===== config.mk =====
export PLATFORM = ihp-sg13g2
export DESIGN_NAME = mux_serializador_flat
export DESIGN_NICKNAME = d
export VERILOG_FILES = /design/src/rtl/mux_serializador_if.sv /design/src/rtl/mux_serializador.sv /design/src/flat_wrapper.sv
export SDC_FILE = /design/constraint.sdc
export NUM_CORES = 1
export LEC_CHECK = 0
export BUFFER_PORTS_ARGS = -buffer_cell sg13g2_buf_2
export CELL_PAD_IN_SITES_DETAIL_PLACEMENT = 0
export CELL_PAD_IN_SITES_GLOBAL_PLACEMENT = 1
export CORE_MARGIN = 20
export CORE_UTILIZATION = 25
export CTS_CLUSTER_SIZE = 7
export DETAILED_ROUTE_END_ITERATION = 8
export HOLD_SLACK_MARGIN = 0.15
export PLACE_DENSITY = 0.62
export REMOVE_ABC_BUFFERS = 1
export SETUP_SLACK_MARGIN = 0.15
export SYNTH_ARGS = -nofsm -noshare
export SYNTH_HDL_FRONTEND = slang
export SYNTH_SLANG_ARGS = --single-unit

===== constraint.sdc =====
create_clock -name i_clk -period 1.1 [get_ports i_clk]
set_input_delay 0.22 -clock i_clk [delete_from_list [all_inputs] [get_ports i_clk]]
set_output_delay 0.22 -clock i_clk [all_outputs]
set_load 0.02 [all_outputs]

===== src/rtl/mux_serializador_if.sv =====
// Bus between a parallel data source and mux_serializador.
// The master drives data/selection/mode/start and the slave returns the serial bit and status.
interface mux_serializador_if #(
  parameter int N_DATA = 4
) ();
  localparam int SEL_W = $clog2(N_DATA);

  logic [N_DATA-1:0] i_data;
  logic [SEL_W-1:0]  i_selector;
  logic [1:0]        i_mode;
  logic              i_start;
  logic              o_q;
  logic [SEL_W-1:0]  o_sel;
  logic              o_busy;
  logic              o_done;

  modport master (
    output i_data, i_selector, i_mode, i_start,
    input  o_q, o_sel, o_busy, o_done
  );

  modport slave (
    input  i_data, i_selector, i_mode, i_start,
    output o_q, o_sel, o_busy, o_done
  );
endinterface


===== src/rtl/mux_serializador.sv =====
// Registered bit selector with manual, auto-scan and start-triggered serial modes.
// The serial transfer FSM is active only in mode 10; any other mode parks it in IDLE.
//
//   state    | meaning
//   ST_IDLE  | no transfer; o_q holds, waiting for i_start in serial mode
//   ST_SHIFT | one bit of the captured word is driven per edge (o_busy)
//   ST_DONE  | single cycle after the last bit is driven (o_done)
module mux_serializador #(
  parameter int N_DATA    = 4,
  parameter bit MSB_FIRST = 1'b0
) (
  input logic              i_clk,
  input logic              i_rst,
  mux_serializador_if.slave bus
);
  localparam int SEL_W = $clog2(N_DATA);

  localparam logic [1:0] MODE_MANUAL = 2'b00;
  localparam logic [1:0] MODE_SCAN   = 2'b01;
  localparam logic [1:0] MODE_SERIAL = 2'b10;

  localparam logic [SEL_W-1:0] LAST_BIT = SEL_W'(N_DATA - 1);

  typedef enum logic [1:0] {
    ST_IDLE  = 2'd0,
    ST_SHIFT = 2'd1,
    ST_DONE  = 2'd2
  } state_t;

  state_t            state;
  logic              q_r;
  logic [SEL_W-1:0]  sel_r;
  logic [SEL_W-1:0]  scan_cnt;
  logic [SEL_W-1:0]  bit_cnt;
  logic [N_DATA-1:0] shreg;

  always_ff @(posedge i_clk or posedge i_rst) begin
    if (i_rst) begin
      state    <= ST_IDLE;
      q_r      <= 1'b0;
      sel_r    <= '0;
      scan_cnt <= '0;
      bit_cnt  <= '0;
      shreg    <= '0;
    end else begin
      // The scan index restarts whenever scan mode is left, so scanning always begins at input 0.
      if (bus.i_mode == MODE_SCAN) begin
        scan_cnt <= scan_cnt + 1'b1;
      end else begin
        scan_cnt <= '0;
      end

      case (bus.i_mode)
        MODE_MANUAL: begin
          q_r   <= bus.i_data[bus.i_selector];
          sel_r <= bus.i_selector;
          state <= ST_IDLE;
        end
        MODE_SCAN: begin
          q_r   <= bus.i_data[scan_cnt];
          sel_r <= scan_cnt;
          state <= ST_IDLE;
        end
        MODE_SERIAL: begin
          case (state)
            ST_IDLE: begin
              if (bus.i_start) begin
                shreg   <= bus.i_data;
                bit_cnt <= '0;
                state   <= ST_SHIFT;
              end
            end
            ST_SHIFT: begin
              if (MSB_FIRST) begin
                q_r   <= shreg[N_DATA-1];
                shreg <= {shreg[N_DATA-2:0], 1'b0};
              end else begin
                q_r   <= shreg[0];
                shreg <= {1'b0, shreg[N_DATA-1:1]};
              end
              bit_cnt <= bit_cnt + 1'b1;
              if (bit_cnt == LAST_BIT) begin
                state <= ST_DONE;
              end
            end
            ST_DONE: begin
              state <= ST_IDLE;
            end
            default: begin
              state <= ST_IDLE;
            end
          endcase
        end
        default: begin
          state <= ST_IDLE;
        end
      endcase
    end
  end

  assign bus.o_q    = q_r;
  assign bus.o_sel  = sel_r;
  assign bus.o_busy = (state == ST_SHIFT);
  assign bus.o_done = (state == ST_DONE);
endmodule

===== src/flat_wrapper.sv =====
// flat-port wrapper written by rule: the top's interface ports become plain ports
module mux_serializador_flat 
#(
  parameter int N_DATA    = 4,
  parameter bit MSB_FIRST = 1'b0
)
  (i_clk, i_rst, bus_i_data, bus_i_selector, bus_i_mode, bus_i_start, bus_o_q, bus_o_sel, bus_o_busy, bus_o_done);
  mux_serializador_if #(.N_DATA(N_DATA)) bus_i ();
  input logic i_clk;
  input logic i_rst;
  input wire logic [$bits(bus_i.i_data)-1:0] bus_i_data;
  input wire logic [$bits(bus_i.i_selector)-1:0] bus_i_selector;
  input wire logic [$bits(bus_i.i_mode)-1:0] bus_i_mode;
  input wire logic [$bits(bus_i.i_start)-1:0] bus_i_start;
  output wire logic [$bits(bus_i.o_q)-1:0] bus_o_q;
  output wire logic [$bits(bus_i.o_sel)-1:0] bus_o_sel;
  output wire logic [$bits(bus_i.o_busy)-1:0] bus_o_busy;
  output wire logic [$bits(bus_i.o_done)-1:0] bus_o_done;
  assign bus_i.i_data = bus_i_data;
  assign bus_i.i_selector = bus_i_selector;
  assign bus_i.i_mode = bus_i_mode;
  assign bus_i.i_start = bus_i_start;
  assign bus_o_q = bus_i.o_q;
  assign bus_o_sel = bus_i.o_sel;
  assign bus_o_busy = bus_i.o_busy;
  assign bus_o_done = bus_i.o_done;
  mux_serializador #(.N_DATA(N_DATA), .MSB_FIRST(MSB_FIRST)) u_core (.i_clk(i_clk), .i_rst(i_rst), .bus(bus_i));
endmodule

## Word-level counts from Yosys, hierarchy flattened

Cells that the tools add are included.

| cells by class | value |
|---|---|
| $add $sub $neg | 2 |
| $mul | 0 |
| divide/modulo/power cells | 0 |
| magnitude comparators | 2 |
| eq/ne operators | 9 |
| shifts and indexed selects | 0 |
| mux-type cells | 16 |
| bitwise operators | 0 |
| reductions and logical operators | 8 |

Operator list:

| operator | number |
|---|---|
| 2-bit case mux with 2 select lines | 3 |
| 2-bit two-way mux | 5 |
| 4-bit case mux with 2 select lines | 1 |
| 2-bit equality test (second input constant) | 3 |
| 2-bit by 3-bit < comparator with 1-bit output (second input constant) | 2 |
| 2-bit by 1-bit adder with 2-bit output (second input constant) | 2 |
| 1-bit binary-select mux with 2-bit select | 2 |
| 2-bit by 1-bit equality test with 1-bit output (second input constant) | 2 |
| 2-bit zero test | 2 |
| 4-bit two-way mux | 1 |
| 2-bit != test (second input constant) | 2 |
| 2-bit AND reduction | 2 |
| 2-bit nonzero test | 2 |
| 1-bit two-way mux | 3 |
| 3-bit by 2-bit != test with 1-bit output (second input constant) | 1 |
| 3-bit != test (second input constant) | 1 |
| 1-bit case mux with 3 select lines | 1 |
| 3-bit AND reduction | 1 |
| 3-bit nonzero test | 1 |

| storage, ports and cells | value |
|---|---|
| bits in registers | 13 |
| latch bits | 0 |
| bits in writable memories | 0 |
| bits in read-only memories | 0 |
| output and inout bits | 5 |
| memories | 0 |

## Depth between registers and ports, before layout

| depth | value |
|---|---|
| depth in word-level cells | 4 |
| mapped depth | 5 |
| depth with buffers taken out | 4 |

## Worst setup path before layout

OpenSTA, ideal clock, no wires.

| timing | value |
|---|---|
| kind | input to register |
| start point | input bus_i_mode[0] |
| end point | register u_core.shreg[2] |
| library setup time | 0.122 ns |
| arrival | 0.716 ns |
| required time | 0.978 ns |
| setup slack | 0.262 ns |
| cell stages on the path | 3 |
| buffers on the path | 0 |
| cells stage by stage | nand2b_2 nor3_2 mux2_1 |

| on the way | value |
|---|---|
| word-level cells in the longest chain between the ends | 2 |

Ends and longest elaborated chain:

| element | RTL line | RTL |
|---|---|---|
| start: declaration | flat_wrapper.sv:13 | `input wire logic [$bits(bus_i.i_mode)-1:0] bus_i_mode;` |
| 2-bit equality test | mux_serializador.sv:53 | `case (bus.i_mode)` |
| 3-bit AND reduction (no source line) | - |  |
| end signal: assignment | mux_serializador.sv:68 | `shreg <= bus.i_data;` |
| end signal: assignment | mux_serializador.sv:76 | `shreg <= {shreg[N_DATA-2:0], 1'b0};` |
| end signal: assignment | mux_serializador.sv:79 | `shreg <= {1'b0, shreg[N_DATA-1:1]};` |
| end: declaration | mux_serializador.sv:35 | `logic [N_DATA-1:0] shreg;` |

Every way passes these cells.
A chain may end at the register's enable or synchronous reset.

## Worst setup path in the final report

| timing | value |
|---|---|
| start point | register u_core.state[0] |
| end point | register u_core.shreg[2] |

| on the way | value |
|---|---|
| word-level cells in the longest chain between the ends | 3 |
| elaborated cells between the ends (all ways) | 6 |
| classes of those cells | eq/ne: 2; mux: 1; reduce/logical: 3 |

Ends and longest elaborated chain:

| element | RTL line | RTL |
|---|---|---|
| start: declaration | mux_serializador.sv:30 | `state_t state;` |
| start signal: assignment | mux_serializador.sv:39 | `state <= ST_IDLE;` |
| start signal: assignment | mux_serializador.sv:57 | `state <= ST_IDLE;` |
| start signal: assignment | mux_serializador.sv:62 | `state <= ST_IDLE;` |
| 2-bit by 1-bit equality test with 1-bit output / 2-bit zero test (equally long branches) | mux_serializador.sv:65 | `case (state)` |
| 2-bit nonzero test (no source line) / 2-bit != test (equally long branches) | - |  |
| 3-bit AND reduction (no source line) | - |  |

Parallel ways exist; a longest one is shown, timed or not.

==> impl_metrics.json <==
{
  "worstReg2RegStart": "u_core.state[0]",
  "synth.most_common_cell": "dfrbpq_1",
  "top_layer": "Metal4",
  "reg2reg_to": "u_core.shreg[2]",
  "worst_clock_skew_ps": 1.25,
  "drt_iter0_drc": 41,
  "cts_buffers": 3,
  "cts_buffer_depth": 2,
  "cts_root_buffer": "buf_4",
  "p_per_area_nw_per_um2": 737,
  "worstSetupEndpointType": "flop",
  "wirelength_metal2_mm": 1.21,
  "cp-startpoint": "u_core.state[0]",
  "synth.area.top_cells": "dfrbpq_1, mux2_1, o21ai_1, nor2_1, mux4_1",
  "setup_tns_ps": 0,
  "io_pins": 16,
  "ys.flop_type": "dfrbpq_1",
  "crit_arrival_ps": 940,
  "drt.antenna.violating_nets": 0,
  "drv_fanout": 0,
  "worstHoldPathType": "in -> reg",
  "routed_wl_mm": 2.34,
  "path_cells": "nor2_1 > nor3_2 > mux2_1",
  "fmax_ghz": 1.14,
  "grtUsageTotal": 0.0284,
  "cpPeakStageDelay_ps": 240,
  "grt_pass1_vias": 594,
  "tritoncts": "built",
  "maxSlewViolCount": 0,
  "yosysWarnings": 1,
  "drc": 0,
  "ys_top_cells_by_count": "dfrbpq_1, mux2_1, nor2_1, o21ai_1, inv_1",
  "die_y_um": 110,
  "clk_pin_slew_worst_paths_ps": 50,
  "grt_pass1_wl_mm": 3.73,
  "gp_congestion": 0.490,
  "grt_start_max_net_pins": 9,
  "initial_utilization": 0.275,
  "drt-pass1-iter-count": 4,
  "htree_levels": 1,
  "via_count": 570,
  "cts.sinks": 13,
  "path_delay_family": "simple AND/OR/NAND/NOR gates",
  "critPathBufInv": 0,
  "clk_latency_ps": 170,
  "r2r_slack_ps": 220,
  "wl_per_cell_um": 25.5,
  "fin_crit_ps": 878,
  "antenna_found_initial": 0,
  "cp-endpoint": "u_core.shreg[2]",
  "core_um2": 4500,
  "rsz0062_at_grt": "false",
  "startpoint_type": "flop",
  "drive_above_1_share": 0.283,
  "worst_slew_pin_slew_ps": 259,
  "path_depth": 3,
  "hold_violations": 0,
  "n_tap_cell": 0,
  "crit_fanout": 7,
  "avgSynthCellArea_um2": 18.2,
  "yosysUniqueCellTypes": 23,
  "dp_hpwl_mm": 1.83,
  "setup_slack_ps": 222,
  "dieArea_um2": 12200,
  "synth_area_um2": 1240,
  "ctsHoldBuffers": 0,
  "yosysTopAreaCell": "dfrbpq_1",
  "worst-setup-path-type": "reg -> reg",
  "synth_cells": 68,
  "fin_nets": 104,
  "slew_headroom": 0.897,
  "cp_slowest_cell": "dfrbpq_1",
  "wl_metal4_um": 28,
  "seq_area_frac_synth": 0.514,
  "status": "complete, no violations",
  "io_buffers": 15,
  "num_rows": 17,
  "p_leak_nw": 193,
  "antenna_cells": 0,
  "peakVddDrop_v": 0.00182,
  "ys_ff_latch": 13,
  "fin_crit_sh": 0.798,
  "synth.top_cell.area_share": 0.514,
  "place_ws_ps": 89.1,
  "setup_viol": 0,
  "required_ps": 1160,
  "syn2layout_area_growth_pct": 18.6,
  "r2r_cells": 3,
  "grt_overflow": 0,
  "dr_wl_metal3_mm": 1.11,
  "finalPower_w": 0.00108,
  "vias_per_cell": 6.20,
  "dieWidth_um": 110,
  "cap_violations": 0
}
registers in the layout, indices dropped and copies added, names as in the netlist:
register and cells:
u_core.scan_cnt 2, u_core.bit_cnt 2, u_core.state 2, u_core.bus.o_q 1, u_core.bus.o_sel 2, u_core.shreg 4
cells in the final DEF (no fill, tap or decap), types with 2 or more instances in the layout:
cell type,netlist,final
buf_4,1,4
nand2_1,3,3
inv_1,5,6
mux2_1,7,7
nand2b_2,1,2
nand3_1,3,3
dfrbpq_1,13,12
o21ai_1,6,6
nor2_1,6,6
buf_1,0,4
buf_2,0,16
a21oi_1,4,4
nor2b_1,4,4
nand2b_1,4,3
what timing repair did:
item,in CTS,in global routing
setup buffers,2,0
gates resized for setup,0,2
setup endpoints to repair,1,2
power breakdown:
part / switching (W) / total (W) / internal [W]
combinational: 0.0000637 / 0.000137 / 0.0000736
sequential: 0.0000262 / 0.000738 / 0.000711
clock: 0.000104 / 0.000208 / 0.000103
layer usage:
metal   vias up  global-route usage
Metal5        -                   0
Metal4        0                   0
Metal3        7              0.0491
Metal2      264              0.0664
Metal1      299                   -
cells by family (layout without fill, tap and decap cells):
group / after synthesis / after routing / share of synthesized area
AND/OR/NAND/NOR: 28 / 28 / 0.214
flip-flops: 13 / 13 / 0.514
AO/OA/AOI/OAI: 12 / 12 / 0.0937
multiplexers: 8 / 8 / 0.133
buffers and inverters: 6 / 30 / 0.0337
XOR/XNOR: 1 / 1 / 0.0117
worst min-delay path by stage:
stage | start | endpoint | slack, ps | depth (start not counted)
final | bus_i_data[3] | u_core.shreg[3] | 240 | 3
after CTS | bus_i_mode[1] | u_core.bus.o_sel[1] | 240 | 2
after global placement | u_core.bus.o_sel[1] | u_core.bus.o_sel[1] | 280 | 2
after floorplan | u_core.shreg[3] | u_core.shreg[3] | 280 | 2
after detailed placement | u_core.bus.o_sel[1] | u_core.bus.o_sel[1] | 280 | 2
after global routing | bus_i_data[3] | u_core.shreg[3] | 240 | 3
layout make-up:
type | instances | area (um^2)
Clock inverter | 1 | 5.44
Clock buffer | 3 | 43.5
Fill cell | 309 | 3030
Sequential cell | 13 | 639
Inverter | 5 | 27.2
Multi-Input combinational cell | 49 | 566
Timing Repair Buffer | 21 | 189
worst reg2reg max path: stages (launching register included):
cell and delay, ps:
dfrbpq_1 240, nor2_1 90, nor3_2 220, mux2_1 220
per-stage QoR:
step / hold WS (ps) / std cells / utilization / cell area [um^2]
after floorplan: 281 / 67 / - / 1220
after CTS: 244 / 92 / 0.325 / 1460
after global routing: 244 / 92 / 0.326 / 1470
after global placement: 283 / 86 / 0.311 / 1400
final: 241 / 92 / 0.326 / 1470
after detailed placement: 283 / 86 / 0.311 / 1400
(Power assumes the default switching activity.)
